The PDK used here is ASAP7 with modified .lib files: the timing, capacitance and power values were changed, while the .lef, .gds and wire RC files are unchanged. All results below are for the modified .lib, and differ from what the original PDK gives.

### src/rtl/ice51_mem_arb_if.sv
// Requester and memory-side bus of the shared-SRAM arbiter, one flat bus per direction.
// Channel c occupies bits [c*ADDR_W +: ADDR_W] of i_addr and [c*DATA_W +: DATA_W] of i_wdata.
interface ice51_mem_arb_if #(
    parameter int NUM_CH = 2,
    parameter int ADDR_W = 10,
    parameter int DATA_W = 8
);
    logic [NUM_CH-1:0]        i_req;
    logic [NUM_CH-1:0]        i_we;
    logic [NUM_CH*ADDR_W-1:0] i_addr;
    logic [NUM_CH*DATA_W-1:0] i_wdata;
    logic [NUM_CH-1:0]        o_gnt;
    logic [NUM_CH-1:0]        o_rvalid;
    logic [DATA_W-1:0]        o_rdata;
    logic                     o_mem_we;
    logic [ADDR_W-1:0]        o_mem_addr;
    logic [DATA_W-1:0]        o_mem_wdata;
    logic [DATA_W-1:0]        i_mem_rdata;

    modport slave (
        input  i_req, i_we, i_addr, i_wdata, i_mem_rdata,
        output o_gnt, o_rvalid, o_rdata, o_mem_we, o_mem_addr, o_mem_wdata
    );

    modport master (
        output i_req, i_we, i_addr, i_wdata, i_mem_rdata,
        input  o_gnt, o_rvalid, o_rdata, o_mem_we, o_mem_addr, o_mem_wdata
    );
endinterface

### src/rtl/ice51_mem_arb.sv
// N-channel fixed-priority / round-robin arbiter in front of one single-port sync SRAM.
// Grant is combinational; read data returns 1 (PIPE=0) or 2 (PIPE=1) cycles after grant; ungranted requesters simply hold.
module ice51_mem_arb #(
    parameter int NUM_CH = 2,
    parameter int ADDR_W = 10,
    parameter int DATA_W = 8,
    parameter int MODE   = 1,
    parameter int PIPE   = 0
) (
    input  logic          i_clk,
    input  logic          i_nrst,
    ice51_mem_arb_if.slave bus
);
    localparam int PTR_W = (NUM_CH > 1) ? $clog2(NUM_CH) : 1;

    logic [PTR_W-1:0]  ptr;
    logic [PTR_W-1:0]  win;
    logic              found;
    logic [NUM_CH-1:0] gnt;
    logic              sel_we;
    logic [ADDR_W-1:0] sel_addr;
    logic [DATA_W-1:0] sel_wdata;
    logic [NUM_CH-1:0] rd_tag;
    logic [NUM_CH-1:0] tag_d;
    logic [NUM_CH-1:0] rvalid_q;

    // First pass only looks at channels at or above the pointer (all of them in
    // fixed-priority mode); the second pass picks up the wrap-around.
    always_comb begin
        gnt   = '0;
        win   = '0;
        found = 1'b0;
        for (int c = 0; c < NUM_CH; c++) begin
            if (!found && bus.i_req[c] && (MODE == 0 || c >= int'(ptr))) begin
                gnt[c] = 1'b1;
                win    = PTR_W'(c);
                found  = 1'b1;
            end
        end
        for (int c = 0; c < NUM_CH; c++) begin
            if (!found && bus.i_req[c]) begin
                gnt[c] = 1'b1;
                win    = PTR_W'(c);
                found  = 1'b1;
            end
        end
    end

    always_comb begin
        sel_we    = 1'b0;
        sel_addr  = '0;
        sel_wdata = '0;
        for (int c = 0; c < NUM_CH; c++) begin
            if (gnt[c]) begin
                sel_we    = bus.i_we[c];
                sel_addr  = bus.i_addr[c*ADDR_W +: ADDR_W];
                sel_wdata = bus.i_wdata[c*DATA_W +: DATA_W];
            end
        end
    end

    assign rd_tag = (found && !sel_we) ? gnt : '0;

    always_ff @(posedge i_clk or negedge i_nrst) begin
        if (!i_nrst) begin
            ptr <= '0;
        end else if (found) begin
            ptr <= (win == PTR_W'(NUM_CH - 1)) ? '0 : win + 1'b1;
        end
    end

    generate
        if (PIPE != 0) begin : g_pipe
            logic              mem_we_q;
            logic [ADDR_W-1:0] mem_addr_q;
            logic [DATA_W-1:0] mem_wdata_q;
            logic [NUM_CH-1:0] tag_q;

            always_ff @(posedge i_clk or negedge i_nrst) begin
                if (!i_nrst) begin
                    mem_we_q    <= 1'b0;
                    mem_addr_q  <= '0;
                    mem_wdata_q <= '0;
                    tag_q       <= '0;
                end else begin
                    mem_we_q    <= sel_we;
                    mem_addr_q  <= sel_addr;
                    mem_wdata_q <= sel_wdata;
                    tag_q       <= rd_tag;
                end
            end

            assign bus.o_mem_we    = mem_we_q;
            assign bus.o_mem_addr  = mem_addr_q;
            assign bus.o_mem_wdata = mem_wdata_q;
            assign tag_d           = tag_q;
        end else begin : g_comb
            // Grant stays live in reset, so the write strobe must be masked here.
            assign bus.o_mem_we    = sel_we & i_nrst;
            assign bus.o_mem_addr  = sel_addr;
            assign bus.o_mem_wdata = sel_wdata;
            assign tag_d           = rd_tag;
        end
    endgenerate

    // Final tag stage lines up with the SRAM's one-cycle read latency.
    always_ff @(posedge i_clk or negedge i_nrst) begin
        if (!i_nrst) begin
            rvalid_q <= '0;
        end else begin
            rvalid_q <= tag_d;
        end
    end

    assign bus.o_gnt    = gnt;
    assign bus.o_rvalid = rvalid_q;
    assign bus.o_rdata  = bus.i_mem_rdata;
endmodule

### src/flat_wrapper.sv
// flat-port wrapper written by rule: the top's interface ports become plain ports
module ice51_mem_arb_flat 
#(
    parameter int NUM_CH = 2,
    parameter int ADDR_W = 10,
    parameter int DATA_W = 8,
    parameter int MODE   = 1,
    parameter int PIPE   = 0
)
  (i_clk, i_nrst, bus_i_req, bus_i_we, bus_i_addr, bus_i_wdata, bus_i_mem_rdata, bus_o_gnt, bus_o_rvalid, bus_o_rdata, bus_o_mem_we, bus_o_mem_addr, bus_o_mem_wdata);
  ice51_mem_arb_if #(.NUM_CH(NUM_CH), .ADDR_W(ADDR_W), .DATA_W(DATA_W)) bus_i ();
  input  logic i_clk;
  input  logic i_nrst;
  input wire logic [$bits(bus_i.i_req)-1:0] bus_i_req;
  input wire logic [$bits(bus_i.i_we)-1:0] bus_i_we;
  input wire logic [$bits(bus_i.i_addr)-1:0] bus_i_addr;
  input wire logic [$bits(bus_i.i_wdata)-1:0] bus_i_wdata;
  input wire logic [$bits(bus_i.i_mem_rdata)-1:0] bus_i_mem_rdata;
  output wire logic [$bits(bus_i.o_gnt)-1:0] bus_o_gnt;
  output wire logic [$bits(bus_i.o_rvalid)-1:0] bus_o_rvalid;
  output wire logic [$bits(bus_i.o_rdata)-1:0] bus_o_rdata;
  output wire logic [$bits(bus_i.o_mem_we)-1:0] bus_o_mem_we;
  output wire logic [$bits(bus_i.o_mem_addr)-1:0] bus_o_mem_addr;
  output wire logic [$bits(bus_i.o_mem_wdata)-1:0] bus_o_mem_wdata;
  assign bus_i.i_req = bus_i_req;
  assign bus_i.i_we = bus_i_we;
  assign bus_i.i_addr = bus_i_addr;
  assign bus_i.i_wdata = bus_i_wdata;
  assign bus_i.i_mem_rdata = bus_i_mem_rdata;
  assign bus_o_gnt = bus_i.o_gnt;
  assign bus_o_rvalid = bus_i.o_rvalid;
  assign bus_o_rdata = bus_i.o_rdata;
  assign bus_o_mem_we = bus_i.o_mem_we;
  assign bus_o_mem_addr = bus_i.o_mem_addr;
  assign bus_o_mem_wdata = bus_i.o_mem_wdata;
  ice51_mem_arb #(.NUM_CH(NUM_CH), .ADDR_W(ADDR_W), .DATA_W(DATA_W), .MODE(MODE), .PIPE(PIPE)) u_core (.i_clk(i_clk), .i_nrst(i_nrst), .bus(bus_i));
endmodule
### config.mk
export PLATFORM = asap7
export DESIGN_NAME = ice51_mem_arb_flat
export DESIGN_NICKNAME = d
export VERILOG_FILES = /design/src/rtl/ice51_mem_arb_if.sv /design/src/rtl/ice51_mem_arb.sv /design/src/flat_wrapper.sv
export SDC_FILE = /design/constraint.sdc
export NUM_CORES = 1
export LEC_CHECK = 0
export BUFFER_PORTS_ARGS = -buffer_cell BUFx2_ASAP7_75t_R
export CORE_MARGIN = 1.2
export CORE_UTILIZATION = 31
export CORNER = TC
export CTS_BUF_LIST = BUFx8_ASAP7_75t_R
export DETAILED_ROUTE_END_ITERATION = 8
export GPL_TIMING_DRIVEN = 0
export PLACE_DENSITY = 0.87
export SLEW_MARGIN = 5
export SYNTH_ARGS = -nofsm -noshare
export SYNTH_HDL_FRONTEND = slang
export SYNTH_SLANG_ARGS = --single-unit
export TC_NLDM_LIB_FILES = /design/modified/asap7sc7p5t_AO_RVT_TT_nldm_211120.lib /design/modified/asap7sc7p5t_INVBUF_RVT_TT_nldm_220122.lib /design/modified/asap7sc7p5t_OA_RVT_TT_nldm_211120.lib /design/modified/asap7sc7p5t_SIMPLE_RVT_TT_nldm_211120.lib /design/modified/asap7sc7p5t_SEQ_RVT_TT_nldm_220123.lib
### constraint.sdc
# times in ps, capacitances in fF
create_clock -name i_clk -period 320 [get_ports i_clk]
set_input_delay 32 -clock i_clk [delete_from_list [all_inputs] [get_ports i_clk]]
set_output_delay 32 -clock i_clk [all_outputs]
set_load 5 [all_outputs]
### asap7_excerpts/config.mk
# From asap7/config.mk (excerpt)
# A value set with ?= is a default, which the design's own settings replace.
export DONT_USE_CELLS          = *x1p*_ASAP7* *xp*_ASAP7*
export DONT_USE_CELLS          += SDF* ICG*
export MIN_ROUTING_LAYER       ?= M2
export MIN_CLK_ROUTING_LAYER   ?= M4
export MAX_ROUTING_LAYER       ?= M7
### asap7_excerpts/tech.lef
# From asap7/lef/asap7_tech_1x_201209.lef (excerpt)
LAYER M2
  TYPE ROUTING ;
  DIRECTION HORIZONTAL ;
  WIDTH 0.018 ;
  PITCH 0.045 0.036 ;
END M2
LAYER M3
  TYPE ROUTING ;
  DIRECTION VERTICAL ;
  PITCH 0.036 ;
  WIDTH 0.018 ;
END M3
LAYER M4
  TYPE ROUTING ;
  DIRECTION HORIZONTAL ;
  PITCH 0.048 ;
  WIDTH 0.024 ;
END M4
LAYER M5
  TYPE ROUTING ;
  DIRECTION VERTICAL ;
  PITCH 0.048 ;
  WIDTH 0.024 ;
END M5
LAYER M6
  TYPE ROUTING ;
  DIRECTION HORIZONTAL ;
  PITCH 0.064 ;
  WIDTH 0.032 ;
END M6
LAYER M7
  TYPE ROUTING ;
  DIRECTION VERTICAL ;
  PITCH 0.064 ;
  WIDTH 0.032 ;
  TYPE ROUTING ;
  DIRECTION VERTICAL ;
END M7
# From asap7/lef/asap7sc7p5t_28_R_1x_220121a.lef (excerpt)
SITE asap7sc7p5t
  CLASS CORE ;
  SIZE 0.054 BY 0.270 ;
END asap7sc7p5t
### asap7_excerpts/setRC.tcl
# From asap7/setRC.tcl (excerpt)
# Resistance in kohm and capacitance in fF, per um of wire. Final timing uses extracted values instead.
set_layer_rc -layer M2 -resistance 4.62311E-02 -capacitance 1.84542E-01
set_layer_rc -layer M3 -resistance 3.63251E-02 -capacitance 1.53955E-01
set_layer_rc -layer M4 -resistance 2.03083E-02 -capacitance 1.89434E-01
set_layer_rc -layer M5 -resistance 1.93005E-02 -capacitance 1.71593E-01
set_layer_rc -layer M6 -resistance 1.18619E-02 -capacitance 1.76146E-01
set_layer_rc -layer M7 -resistance 1.25311E-02 -capacitance 1.47030E-01
set_wire_rc -signal -resistance 3.23151E-02 -capacitance 1.73323E-01
set_wire_rc -clock -resistance 5.13971E-02 -capacitance 1.44549E-01
### asap7_excerpts/modified/cells.lib
/* modified .lib (not the original values) */
/* Excerpt of the modified library that the flow read. Cells: for some kinds of gate, the type with
   the most total area after synthesis (run 1). Some cells of the worst setup path after synthesis
   (run 1) are included. Some of that path's arcs have their delay table, with only the index points
   near the path's slews and loads. Where several tables fit an arc's edges, the slowest sets its
   delay; tables that set no delay on this path are left out. Further tables are examples, with
   their first few index points only. All files have the units and conditions of the first. Other
   cells, attributes and tables are omitted. */
/* /design/modified/asap7sc7p5t_AO_RVT_TT_nldm_211120.lib (modified) */
library (asap7sc7p5t_AO_RVT_TT_nldm_211120) {
  delay_model : table_lookup;
  capacitive_load_unit (1,ff);
  leakage_power_unit : "1pW";
  time_unit : "1ps";
  voltage_unit : "1V";
  nom_voltage : 0.7;
  lu_table_template (delay_template_7x7_x1) {
    variable_1 : input_net_transition;
    variable_2 : total_output_net_capacitance;
  }
  power_lut_template (power_template_7x7_x1) {
    variable_1 : input_transition_time;
    variable_2 : total_output_net_capacitance;
  }
  cell (AO32x1_ASAP7_75t_R) {
    area : 0.11664;
    leakage_power () {
      value : 68.9898;
    }
    pin (Y) {
      direction : output;
      function : "(A1 * A2 * A3) + (B1 * B2)";
      max_capacitance : 46.08;
      timing () {
        related_pin : "A3";
        timing_sense : positive_unate;
        timing_type : combinational;
        when : "(A1 * A2 * B1 * !B2)";
        cell_fall (delay_template_7x7_x1) {
          index_1 ("5, 10, 20");
          index_2 ("2.88, 5.76");
          values ( \
            "37.4172, 47.124", \
            "38.8079, 48.5133", \
            "41.3942, 51.0948" \
          );
        }
      }
      internal_power () {
        related_pin : "B2";
        when : "(!A1 * !A2 * !A3 * B1)";
        rise_power (power_template_7x7_x1) {
          index_1 ("5, 10, 20");
          index_2 ("0.72, 1.44");
          values ( \
            "0.113006, 0.117105", \
            "0.11023, 0.114281", \
            "0.105969, 0.108996" \
          );
        }
      }
    }
    pin (A1) {
      direction : input;
      capacitance : 0.648095;
    }
    pin (A2) {
      direction : input;
      capacitance : 0.537765;
    }
    pin (A3) {
      direction : input;
      capacitance : 0.600272;
    }
    pin (B1) {
      direction : input;
      capacitance : 0.571536;
    }
    pin (B2) {
      direction : input;
      capacitance : 0.517462;
    }
  }
}
/* /design/modified/asap7sc7p5t_INVBUF_RVT_TT_nldm_220122.lib (modified) */
library (asap7sc7p5t_INVBUF_RVT_TT_nldm_211120) {
  lu_table_template (delay_template_7x7_x1) {
    variable_1 : input_net_transition;
    variable_2 : total_output_net_capacitance;
  }
  power_lut_template (power_template_7x7_x1) {
    variable_1 : input_transition_time;
    variable_2 : total_output_net_capacitance;
  }
  cell (BUFx2_ASAP7_75t_R) {
    area : 0.0729;
    leakage_power () {
      value : 126.876;
    }
    pin (Y) {
      direction : output;
      function : "A";
      max_capacitance : 92.16;
      internal_power () {
        related_pin : "A";
        rise_power (power_template_7x7_x1) {
          index_1 ("5, 10, 20");
          index_2 ("1.44, 2.88");
          values ( \
            "0.191172, 0.200314", \
            "0.187163, 0.195546", \
            "0.178817, 0.184169" \
          );
        }
      }
    }
    pin (A) {
      direction : input;
      capacitance : 0.657163;
    }
  }
  cell (BUFx6f_ASAP7_75t_R) {
    area : 0.1458;
    pin (Y) {
      direction : output;
      function : "A";
      max_capacitance : 184.32;
      timing () {
        related_pin : "A";
        timing_sense : positive_unate;
        timing_type : combinational;
        cell_fall (delay_template_7x7_x1) {
          index_1 ("20, 40, 80");
          index_2 ("5.76, 11.52");
          values ( \
            "21.131, 24.522", \
            "26.6421, 30.1509", \
            "34.302, 37.9572" \
          );
        }
      }
    }
    pin (A) {
      direction : input;
      capacitance : 1.47953;
    }
  }
  cell (INVx1_ASAP7_75t_R) {
    area : 0.04374;
    leakage_power () {
      value : 46.5545;
    }
    pin (Y) {
      direction : output;
      function : "!A";
      max_capacitance : 46.08;
      timing () {
        related_pin : "A";
        timing_sense : negative_unate;
        timing_type : combinational;
        cell_rise (delay_template_7x7_x1) {
          index_1 ("20, 40");
          index_2 ("0.72, 1.44, 2.88");
          values ( \
            "6.1444, 8.09236, 11.2172", \
            "8.31565, 10.9703, 14.9651" \
          );
        }
      }
    }
    pin (A) {
      direction : input;
      capacitance : 0.675722;
    }
  }
}
/* /design/modified/asap7sc7p5t_OA_RVT_TT_nldm_211120.lib (modified) */
library (asap7sc7p5t_OA_RVT_TT_nldm_211120) {
  lu_table_template (delay_template_7x7_x1) {
    variable_1 : input_net_transition;
    variable_2 : total_output_net_capacitance;
  }
  cell (OA21x2_ASAP7_75t_R) {
    area : 0.10206;
    leakage_power () {
      value : 92.4674;
    }
    pin (Y) {
      direction : output;
      function : "(A1 * B) + (A2 * B)";
      max_capacitance : 92.16;
      timing () {
        related_pin : "A1";
        timing_sense : positive_unate;
        timing_type : combinational;
        cell_rise (delay_template_7x7_x1) {
          index_1 ("5, 10, 20");
          index_2 ("1.44, 2.88");
          values ( \
            "14.7244, 17.2989", \
            "15.7861, 18.3588", \
            "18.097, 20.6306" \
          );
        }
      }
    }
    pin (A1) {
      direction : input;
      capacitance : 0.571325;
    }
    pin (A2) {
      direction : input;
      capacitance : 0.602438;
    }
    pin (B) {
      direction : input;
      capacitance : 0.589834;
    }
  }
}
/* /design/modified/asap7sc7p5t_SIMPLE_RVT_TT_nldm_211120.lib (modified) */
library (asap7sc7p5t_SIMPLE_RVT_TT_nldm_211120) {
  lu_table_template (delay_template_7x7_x1) {
    variable_1 : input_net_transition;
    variable_2 : total_output_net_capacitance;
  }
  cell (AND2x2_ASAP7_75t_R) {
    area : 0.08748;
    leakage_power () {
      value : 106.348;
    }
    pin (Y) {
      direction : output;
      function : "(A * B)";
      max_capacitance : 92.16;
      timing () {
        related_pin : "A";
        timing_sense : positive_unate;
        timing_type : combinational;
        cell_rise (delay_template_7x7_x1) {
          index_1 ("5, 10");
          index_2 ("1.44, 2.88, 5.76");
          values ( \
            "19.2292, 22.775, 28.9356", \
            "20.4278, 23.963, 30.1472" \
          );
        }
      }
    }
    pin (A) {
      direction : input;
      capacitance : 0.623491;
    }
    pin (B) {
      direction : input;
      capacitance : 0.678955;
    }
  }
  cell (NAND2x2_ASAP7_75t_R) {
    area : 0.1458;
    leakage_power () {
      value : 178.822;
    }
    pin (Y) {
      direction : output;
      function : "(!A) + (!B)";
      max_capacitance : 92.16;
      timing () {
        related_pin : "A";
        timing_sense : negative_unate;
        timing_type : combinational;
        cell_fall (delay_template_7x7_x1) {
          index_1 ("10, 20");
          index_2 ("5.76, 11.52, 23.04");
          values ( \
            "14.1747, 21.9663, 37.5258", \
            "16.4758, 24.2865, 39.8365" \
          );
        }
      }
    }
    pin (A) {
      direction : input;
      capacitance : 2.22958;
    }
    pin (B) {
      direction : input;
      capacitance : 2.36584;
    }
  }
  cell (TIEHIx1_ASAP7_75t_R) {
    area : 0.04374;
    leakage_power () {
      value : 0.719003;
    }
    pin (H) {
      direction : output;
      function : "1";
    }
  }
}
/* /design/modified/asap7sc7p5t_SEQ_RVT_TT_nldm_220123.lib (modified) */
library (asap7sc7p5t_SEQ_RVT_TT_nldm_220123) {
  lu_table_template (delay_template_7x7) {
    variable_1 : input_net_transition;
    variable_2 : total_output_net_capacitance;
  }
  power_lut_template (passive_power_template_7x1) {
    variable_1 : input_transition_time;
  }
  cell (DFFASRHQNx1_ASAP7_75t_R) {
    area : 0.37908;
    leakage_power () {
      value : 305.868;
    }
    pin (QN) {
      direction : output;
      function : "IQN";
      max_capacitance : 46.08;
      timing () {
        related_pin : "CLK";
        timing_sense : non_unate;
        timing_type : rising_edge;
        cell_fall (delay_template_7x7) {
          index_1 ("5, 10");
          index_2 ("1.44, 2.88");
          values ( \
            "47.6691, 55.1172", \
            "49.0835, 56.5352" \
          );
        }
      }
    }
    pin (CLK) {
      direction : input;
      capacitance : 0.64343;
      internal_power () {
        when : "(!D * !RESETN * !SETN * !QN)";
        rise_power (passive_power_template_7x1) {
          index_1 ("5, 10, 20");
          values ( \
            "0.304396, 0.301083, 0.29552" \
          );
        }
      }
    }
    pin (D) {
      direction : input;
      capacitance : 0.780734;
    }
    pin (RESETN) {
      direction : input;
      capacitance : 1.02831;
    }
    pin (SETN) {
      direction : input;
      capacitance : 1.50044;
    }
    ff (IQN,IQNN) {
      clear : "!SETN";
      clocked_on : "CLK";
      next_state : "!D";
      preset : "!RESETN";
    }
  }
}
(results with the modified .lib)
# Use of the excerpt's cells after synthesis (run 1)

Cells by type:

| library cell    | number | area of all instances (sq um) |
|---|---|---|
| AO32x1          | 11     | 1.283 |
| DFFASRHQNx1     | 3      | 1.137 |
| BUFx2           | 9      | 0.656 |
| BUFx6f          | 3      | 0.437 |
| AND2x2          | 3      | 0.262 |
| INVx1           | 5      | 0.219 |
| OA21x2          | 2      | 0.204 |
| NAND2x2         | 1      | 0.146 |
| TIEHIx1         | 1      | 0.044 |
| other types (4) | 11     | 1.312 |
| total           | 49     | 5.701 |

# Slew, load and delay along the worst setup path after synthesis (run 1)

Ideal clock, no wire load.

Path kind: flip-flop to output port
Clock arrival at the launching flip-flop: 0.0 ps

Arc by arc:

| library cell | arc       | edges        | input slew (ps) | load (fF) | cell delay (ps) |
|---|---|---|---|---|---|
| DFFASRHQNx1  | CLK to QN | rise to fall | 0.0             | 2.68      | 52.7 |
| INVx1        | A to Y    | fall to rise | 30.1            | 2.79      | 12.9 |
| NAND2x2      | A to Y    | rise to fall | 16.4            | 6.83      | 17.1 |
| BUFx6f       | A to Y    | fall to fall | 23.6            | 5.93      | 22.2 |
| AO32x1       | A3 to Y   | fall to fall | 10.6            | 5.00      | 46.1 |

Arrival: 151.0 ps
Required time: 288.0 ps
Setup slack: 137.0 ps

(results with the modified .lib)
==> results.yml, run 1 <==
clocking:
  clkLatencyLatePin_ps: 37
  clockRootBuffer: "BUFx8"
  h-tree-depth: 1
  clk_pin_slew_ps: 8
  cts_buffer_depth: 2
  cts_tree: "built"
  cts_setup_buffers: 0
  numCtsBuffers: 3
  clock-sinks: 3
worst_setup_path:
  cp.depth: 5
  crit_path_start_kind: "flip-flop"
  critPathCaptureType: "output port"
  crit_path_top_delay_cell: "DFFASRHQNx1"
  critPathKind: "flip-flop to output port"
  cp-startpoint: "u_core.ptr$_DFFE_PN0P_"
  critPathTopFamily: "buffers and inverters"
  crit_path_max_fanout: 10
  rr_startpoint: "u_core.ptr$_DFFE_PN0P_"
  crit_buf_inv: 3
  path_cells: "INVx1 -> NAND2x2 -> BUFx6f -> AO32x2 -> BUFx2"
  required_ps: 288
  ff2ff_setup_slack_ps: 173
  slowest_delay_ps: 56
  worstPathArrival_ps: 215
  r2r_cells: 4
timing:
  grt_setup_unrepaired: "no"
  skew_ps: 0.7033
  fin_crit_ps: 246.7
  setup-tns-final_ps: 0
  maxSlewHeadroom_pct: 87.06
  finalMaxSlewViolations: 0
  setup_viol: 0
  fmax_mhz: 4053
  setup_slack_ps: 73.26
  finalHoldViolations: 0
  fin_crit_sh_pct: 77.11
  worstMarginPinSlew_ps: 41.41
outcome:
  status: "finished, final reports clean"
logic_synthesis:
  synth_comb_area_leader: "compound AO/OA/AOI/OAI gates"
  syn-mean-instance-area_um2: 0.1163
  synth_xor_area_share_pct: 0
  yosys.area_share.simple_pct: 7.161
  synthAdderAreaFrac_pct: 0
  yosysMostFrequentCell: "AO32x1"
  synth_top_area_cell: "AO32x1"
  yosys-top-cells-area: "AO32x1, DFFASRHQNx1, AO32x2, BUFx2, BUFx6f"
  synthCells: 49
  netlist_area_um2: 5.701
  ys_seq_elements: 3
  synth_seq_area_share_pct: 19.95
  synth_common_cells: "AO32x1, BUFx2, AO32x2, INVx1"
  yosys_most_used_dff: "DFFASRHQNx1"
  synth_top_area_share_pct: 22.51
  ys_warn_count: 1
  async_flop_share_pct: 100.0
  synth_compound_area_share_pct: 46.55
  synth_cell_types: 13
routing:
  drt-vias-per-instance: 5.747
  wire_per_inst_um: 1.766
  dr_total_vias: 908
  wl_m3_um: 103
  drt-total-wl_um: 279
  wl_m2_um: 69
  drt_iter0_drc: 23
  ant_nets: 0
  drcViolationCount: 0
  wl_m4_um: 49
  dr.pass1.iters: 3
power:
  vdd_drop_max_uv: 4242
  total_power_mw: 0.1196
  p_leak_nw: 8.819
  p_per_area_mw_per_mm2: 9530
cells_and_area:
  fin_util_pct: 73.59
  layout-drive-gt1-share_pct: 81.25
  finalNetCount: 179
  fin_cells: 158
  area_growth_syn_to_layout_pct: 120.2
  num-fill-cells: 114
  n_antenna_cell: 0
floorplanning:
  die_area_um2: 44.73
  die_w_um: 6.688
  coreArea_um2: 17.06
  fp.dieH_um: 6.688
  floorplan.io_pins: 81
  rows: 15
  start_util_pct: 33.42
grt:
  grt_pass1_vias: 979
  track_usage_pct: 7.679
  grt_pass1_wl_um: 409
  grt_max_degree: 11
  grt.overflow.total: 0
placement:
  dp_hpwl_um: 241.8
  place_congestion: 0.5243
  port-buffer-count: 72
  dp_cells: 153
  dp_slack_ps: 114.2
run:
  maxCapViolCount: 0
worst_hold_path:
  hold_class: "primary input to async pin"
## report_power, final
group | switching, mW | internal [mW]
combinational | 0.0339 | 0.0296
sequential | 0.000811 | 0.0108
clock | 0.00885 | 0.0356
## routing by layer
layer | track usage [%] | share of wire (%)
M7 | 0 | 0
M6 | 0 | 0
M5 | 8.683 | 20
M4 | 7.662 | 18
M3 | 11.69 | 37
M2 | 11.39 | 25
## cell families (layout without fill, tap and decap cells)
logic type / count (synthesis) / after routing
AO/OA/AOI/OAI: 22 / 22
buffers and inverters: 19 / 96
flip-flops: 3 / 3
other: 1 / 3
AND/OR/NAND/NOR: 4 / 4
## final timing paths
check	endpoint
worst min-delay path	u_core.bus.o_rvalid[1]$_DFF_PN0_
worst max register to register	u_core.ptr$_DFFE_PN0P_
max in group asynchronous	u_core.bus.o_rvalid[0]$_DFF_PN0_
worst max-delay path	bus_o_mem_wdata[2]
min in group i_clk	u_core.bus.o_rvalid[1]$_DFF_PN0_
worst min register to register	u_core.ptr$_DFFE_PN0P_
## cells in the final DEF, fill, tap and decap left out
| cell type | netlist | layout |
|---|---|---|
| AND2x2 | 3 | 3 |
| AO32x1 | 11 | 11 |
| AO32x2 | 8 | 8 |
| AOI21x1 | 1 | 1 |
| BUFx2 | 9 | 82 |
| BUFx3 | 1 | 1 |
| BUFx6f | 3 | 3 |
| BUFx8 | 0 | 3 |
| DFFASRHQNx1 | 3 | 3 |
| INVx1 | 5 | 6 |
| INVx2 | 1 | 1 |
| NAND2x2 | 1 | 1 |
| OA21x2 | 2 | 2 |
| TIEHIx1 | 1 | 3 |
## what timing repair did
item,in CTS,in global routing
gates resized for setup,0,0
hold buffers,1,0
hold endpoints to repair,3,0
## through the flow
stage               instance area, um2  hold slack (ps)
finish                           12.55            5.861
global route                     12.55            6.573
CTS                              12.55            5.696
detailed placement               11.91            31.03
global placement                 11.91            30.86
floorplan                        5.788            14.65
## layout make-up
type	instances	area, um2	share of cell area (%)
Buffer	13	1.181	9.408
Clock buffer	3	0.5249	4.181
Clock inverter	1	0.04374	0.3484
Inverter	6	0.2770	2.207
Multi-Input combinational cell	26	3.062	24.39
Sequential cell	3	1.137	9.059
Tap cell	30	0.8748	6.969
Tie cell	3	0.1312	1.045
Timing Repair Buffer	73	5.322	42.39
## flip-flops by register name, summed over array words and instances, names as in the netlist
register and count:
u_core.ptr 1, u_core.bus.o_rvalid 2
(Power assumes the default switching activity.)
==> run 2: changes to the inputs <==
- ABC_AREA: default -> 1
- CORE_UTILIZATION: 31 -> 42
- PLACE_DENSITY: 0.87 -> 0.83
- clock period: 320 -> 240 ps (I/O delays scaled with it)
(results with the modified .lib)
==> run 2 against run 1 <==
Compared with the run above:
- sequential cell count did not move
- synthesized cell count rose to 3.0 times the previous value
- clock-buffer cell count did not move
- via count rose by 31%
- core utilization fell by 2.0 points
- total power rose by 56%
- die area rose by 40%
- worst hold slack improved by 2.1 ps
- setup slack got worse by 40 ps
- critical path type unchanged
- critical endpoint is now bus_o_mem_wdata[6]
==> results.yml, run 2 <==
timing:
  finalMaxSlewViolations: 0
  grt_setup_unrepaired: "no"
  fin_crit_ps: 206.7
  worstMarginPinSlew_ps: 44.13
  holdWs_ps: 7.962
  fin_crit_sh_pct: 86.14
  fmax_mhz: 4837
  skew_ps: 0.2988
  setup_viol: 0
  maxSlewHeadroom_pct: 86.21
  setup-tns-final_ps: 0
  finalHoldViolations: 0
worst_setup_path:
  required_ps: 216
  path_common_cell: "NOR2x1"
  crit_buf_inv: 3
  rr_endpoint: "u_core.ptr$_DFFE_PN0P_"
  critPathTopFamily: "flip-flops"
  critPathKind: "flip-flop to output port"
  rr_startpoint: "u_core.ptr$_DFFE_PN0P_"
  r2r_cells: 4
  crit_path_start_kind: "flip-flop"
  crit_path_top_delay_cell: "DFFASRHQNx1"
  worstPathArrival_ps: 183
  slowest_delay_ps: 59
  critPathCaptureType: "output port"
  crit_path_max_fanout: 10
  cp-endpoint: "bus_o_mem_wdata[6]"
  cp-startpoint: "u_core.ptr$_DFFE_PN0P_"
  cp.depth: 6
  ff2ff_setup_slack_ps: 108
  path_cells: "OAI21x1 -> BUFx6f -> NOR2x1 -> NOR2x1 -> INVx1 -> BUFx2"
power:
  p_per_area_mw_per_mm2: 9344
  vdd_drop_max_uv: 4606
  switching_share_pct: 41.54
  power.switching_mw: 0.07770
  p_int_mw: 0.1093
  share_comb_of_total_power_pct: 60.4
  power_frac_clock_pct: 31.3
  p_leak_nw: 11.97
  power_frac_seq_pct: 8.3
cells_and_area:
  largest_reg_flops: 2
  layout-drive-gt1-share_pct: 43.17
  n_antenna_cell: 0
  finalNetCount: 278
  final_area_um2: 20.02
  final_cell_mix: "BUFx2, INVx1, NOR2x1"
  final_common_cell: "BUFx2"
  area_growth_syn_to_layout_pct: 56.55
routing:
  drt-vias-per-instance: 4.479
  drcViolationCount: 0
  ant_nets: 0
  drt_iter0_drc: 15
  dr_total_vias: 1187
  dr.pass1.iters: 2
  wire_per_inst_um: 1.143
  drt-total-wl_um: 303
worst_hold_path:
  hp-start: "bus_i_we[1]"
  hold_class: "primary input to flip-flop"
logic_synthesis:
  synth_cell_types: 15
  synth_common_cells: "INVx1, NOR2x1, NOR3x1, BUFx2"
  yosys.area_share.simple_pct: 55.53
  ys_seq_elements: 3
  synthCells: 146
  synth_xor_area_share_pct: 0
  netlist_area_um2: 12.79
  synth_seq_area_share_pct: 8.894
  yosysMostFrequentCell: "INVx1"
  synth_compound_area_share_pct: 1.710
  yosys-top-cells-area: "NOR2x1, NOR3x1, INVx1, DFFASRHQNx1, BUFx2"
  async_flop_share_pct: 100.0
  syn-mean-instance-area_um2: 0.08758
  synth_top_area_share_pct: 27.37
  yosys_most_used_dff: "DFFASRHQNx1"
  synth_comb_area_leader: "simple AND/OR/NAND/NOR gates"
  synthAdderAreaFrac_pct: 0
  ys_warn_count: 1
  synth_top_area_cell: "NOR2x1"
clocking:
  clock-sinks: 3
  numCtsBuffers: 3
  clockRootBuffer: "BUFx8"
  clkLatencyLatePin_ps: 36
  clk_pin_slew_ps: 8
  cts_tree: "built"
  cts_buffer_depth: 2
  h-tree-depth: 1
floorplanning:
  coreArea_um2: 27.98
  fp.dieH_um: 7.917
  start_util_pct: 45.70
  rows: 19
  die_w_um: 7.917
  floorplan.io_pins: 81
  die_area_um2: 62.68
grt:
  grt_pass1_wl_um: 474
  track_usage_pct: 5.942
  grt.overflow.total: 0
  grt_pass1_vias: 1201
  grt_max_degree: 11
outcome:
  status: "finished, final reports clean"
placement:
  place_congestion: 0.4708
  place_area_um2: 19.23
  dp_hpwl_um: 275.5
  port-buffer-count: 72
run:
  maxCapViolCount: 0
run 2: layout make-up:
cell class                 instances  area, um2
buffer                            14      1.487
clock buffer                       3     0.5249
clock inverter                     1    0.04374
fill                             165      7.961
inverter                          63      2.799
multi-input combinational         65      7.319
sequential                         3      1.137
tap                               38      1.108
tie                                3     0.1312
timing repair buffer              75      5.468
run 2: cells by family after synthesis:
group,count (synthesis)
buf+inv,77
simple gates,63
flops,3
compound gates,2
other cells,1
run 2: worst min-delay path, cell delays in order:
cell,delay [ps]
BUFx2,12
INVx1,5
NOR3x1,8
NOR3x1,5
run 2: metrics by stage:
stage,cells,power [mW],worst slack [ps],utilization (%)
after detailed placement,258,0.1287,72.69,68.73
after global placement,258,0.1281,72.69,68.73
after CTS,265,0.1883,33.68,71.55
final,265,0.1870,33.25,71.55
after floorplan,148,0.09538,93.58,-
after global routing,265,0.1938,27.63,71.55
run 2: timing repair:
| action | CTS | global route |
|---|---|---|
| gates resized for setup | 0 | 0 |
| hold endpoints to repair | 4 | 0 |
| hold buffers | 3 | 0 |
| setup buffers | 0 | 0 |
| setup endpoints to repair | 0 | 0 |
run 2: routing by layer:
metal / vias to the layer above / global-route usage (%) / wire length, um
M4: 29 / 5.806 / 67
M3: 91 / 10.63 / 107
M6: 0 / 0 / 0
M7: - / 0 / 0
M5: 0 / 2.941 / 33
M2: 526 / 10.25 / 94
M1: 541 / - / -
run 2: worst min-delay path by stage:
stage	to	slack [ps]	cells past startpoint
after floorplan	u_core.bus.o_rvalid[0]$_DFF_PN0_	7	0
after global placement	u_core.bus.o_rvalid[1]$_DFF_PN0_	22	1
after detailed placement	u_core.bus.o_rvalid[1]$_DFF_PN0_	22	1
after CTS	u_core.bus.o_rvalid[0]$_DFF_PN0_	8	4
after global routing	u_core.bus.o_rvalid[0]$_DFF_PN0_	10	4
final	u_core.bus.o_rvalid[0]$_DFF_PN0_	8	4
run 2: power by group through the flow:
| stage | sequential, mW | combinational (mW) | clock, mW |
|---|---|---|---|
| CTS | 0.0155 | 0.114 | 0.0586 |
| global placement | 0.0156 | 0.112 | 0 |
| finish | 0.0155 | 0.113 | 0.0586 |
| floorplan | 0.0155 | 0.0799 | 0 |
| detailed placement | 0.0156 | 0.113 | 0 |
| global route | 0.0156 | 0.118 | 0.0598 |
==> run 3: changes to the inputs <==
- PLACE_DENSITY: 0.83 -> default
- PLACE_DENSITY_LB_ADDON: default -> 0.2
(results with the modified .lib)
==> run 3 against run 2 <==
Compared with the run above:
- critical path type unchanged
- maximum frequency fell by 0.30%
- worst hold slack got worse by 0.91 ps
- core utilization did not move
- clock power fell by 0.7%
- combinational power barely moved
- highest routed layer unchanged
- cell area did not move
- first-iteration DRC count fell by 53%
==> results.yml, run 3 (synthesis results as in run 2) <==
outcome:
  status: "finished, final reports clean"
clocking:
  cts_tree: "built"
  cts_buffer_depth: 2
  numCtsBuffers: 3
  clkLatencyLatePin_ps: 37
  clock-sinks: 3
  clockRootBuffer: "BUFx8"
  cts_resized: 0
  clk_pin_slew_ps: 8
  cts_setup_buffers: 0
  h-tree-depth: 1
worst_setup_path:
  critPathKind: "flip-flop to output port"
  path_cells: "OAI21x1 -> BUFx6f -> NOR2x1 -> NOR2x1 -> INVx1 -> BUFx2"
  critPathCaptureType: "output port"
  worstPathArrival_ps: 183
  path_common_cell: "NOR2x1"
  crit_path_start_kind: "flip-flop"
  slowest_delay_ps: 60
  crit_path_top_delay_cell: "DFFASRHQNx1"
  crit_path_max_fanout: 10
  required_ps: 216
cells_and_area:
  fin_util_pct: 71.55
  area_growth_syn_to_layout_pct: 56.55
  finalNetCount: 278
  n_antenna_cell: 0
  final_area_um2: 20.02
  final_cell_mix: "BUFx2, INVx1, NOR2x1"
  layout-drive-gt1-share_pct: 43.17
  fin_cells: 265
  largest_reg_flops: 2
  final_common_cell: "BUFx2"
timing:
  finalHoldViolations: 0
  fmax_mhz: 4822
  fin_crit_sh_pct: 86.41
  setup_viol: 0
  fin_crit_ps: 207.4
  grt_setup_unrepaired: "no"
  skew_ps: 0.4996
  holdWs_ps: 7.054
  maxSlewHeadroom_pct: 86.98
  setup-tns-final_ps: 0
  finalMaxSlewViolations: 0
  worstMarginPinSlew_ps: 41.68
  setup_slack_ps: 32.63
floorplanning:
  die_area_um2: 62.68
  fp.dieH_um: 7.917
  rows: 19
  start_util_pct: 45.70
  coreArea_um2: 27.98
  die_w_um: 7.917
  floorplan.io_pins: 81
routing:
  wl_m2_um: 86
  drcViolationCount: 0
  dr.pass1.iters: 2
  wl_m4_um: 65
  drt-vias-per-instance: 4.408
  ant_nets: 0
  drt_iter0_drc: 7
  dr_total_vias: 1168
  wl_m3_um: 121
  drt-total-wl_um: 309
  wire_per_inst_um: 1.166
grt:
  track_usage_pct: 6.618
  grt.overflow.total: 0
  grt_max_degree: 11
  grt_pass1_wl_um: 523
  grt_pass1_vias: 1320
power:
  p_per_area_mw_per_mm2: 9324
  share_comb_of_total_power_pct: 60.5
  total_power_mw: 0.1867
  p_int_mw: 0.1093
  p_leak_nw: 11.97
  power.switching_mw: 0.07731
  power_frac_clock_pct: 31.2
  switching_share_pct: 41.42
  vdd_drop_max_uv: 6424
  power_frac_seq_pct: 8.3
worst_hold_path:
  hold_class: "primary input to flip-flop"
placement:
  port-buffer-count: 72
  dp_slack_ps: 72.11
  place_area_um2: 19.23
  place_congestion: 0.4799
  dp_hpwl_um: 284.4
  dp_cells: 258
run:
  maxCapViolCount: 0
[run 3: what timing repair did]
item,CTS,global route
hold buffers,3,0
hold endpoints to repair,4,0
endpoints found under the setup margin,0,0
[run 3: path summary, 6_finish.rpt]
check                                       startpoint                                to  slack [ps]  depth (start not counted)
worst min register to register  u_core.ptr$_DFFE_PN0P_            u_core.ptr$_DFFE_PN0P_          75                          2
min in group asynchronous                       i_nrst  u_core.bus.o_rvalid[1]$_DFF_PN0_          13                          3
worst max-delay path            u_core.ptr$_DFFE_PN0P_                 bus_o_mem_addr[0]          33                          6
worst max register to register  u_core.ptr$_DFFE_PN0P_            u_core.ptr$_DFFE_PN0P_         110                          4
worst min-delay path                       bus_i_we[1]  u_core.bus.o_rvalid[0]$_DFF_PN0_           7                          4
max in group asynchronous                       i_nrst  u_core.bus.o_rvalid[0]$_DFF_PN0_         215                          3
[run 3: per-layer routing]
layer,vias to the layer above,GRT usage [%],part of all wire (%)
M3,100,12.76,39
M6,0,0,0
M2,491,10.01,28
M5,0,4.692,12
M7,-,0,0
M1,541,-,-
M4,36,5.464,21
[run 3: critical path: cells and delay by family, from the launching register on]
| family | cells | cell delay (ps) |
|---|---|---|
| AO/OA/AOI/OAI | 1 | 21 |
| buffers and inverters | 3 | 51 |
| flip-flops | 1 | 60 |
| AND/OR/NAND/NOR | 2 | 12 |
[run 3: area by class of cell]
cell class / instances / area (um2)
inverters: 63 / 2.799
tie cells: 3 / 0.1312
clock inverters: 1 / 0.04374
clock buffers: 3 / 0.5249
fillers: 171 / 7.961
flip-flops and latches: 3 / 1.137
well taps: 38 / 1.108
repair buffers: 75 / 5.468
multi-input cells: 65 / 7.319
plain buffers: 14 / 1.487
[run 3: power groups by stage]
stage	Sequential, mW	Combinational (mW)	Clock (mW)
after CTS	0.0155	0.114	0.0587
after global placement	0.0156	0.112	0
after floorplan	0.0155	0.0799	0
after detailed placement	0.0157	0.113	0
final	0.0155	0.113	0.0582
after global routing	0.0156	0.119	0.0608
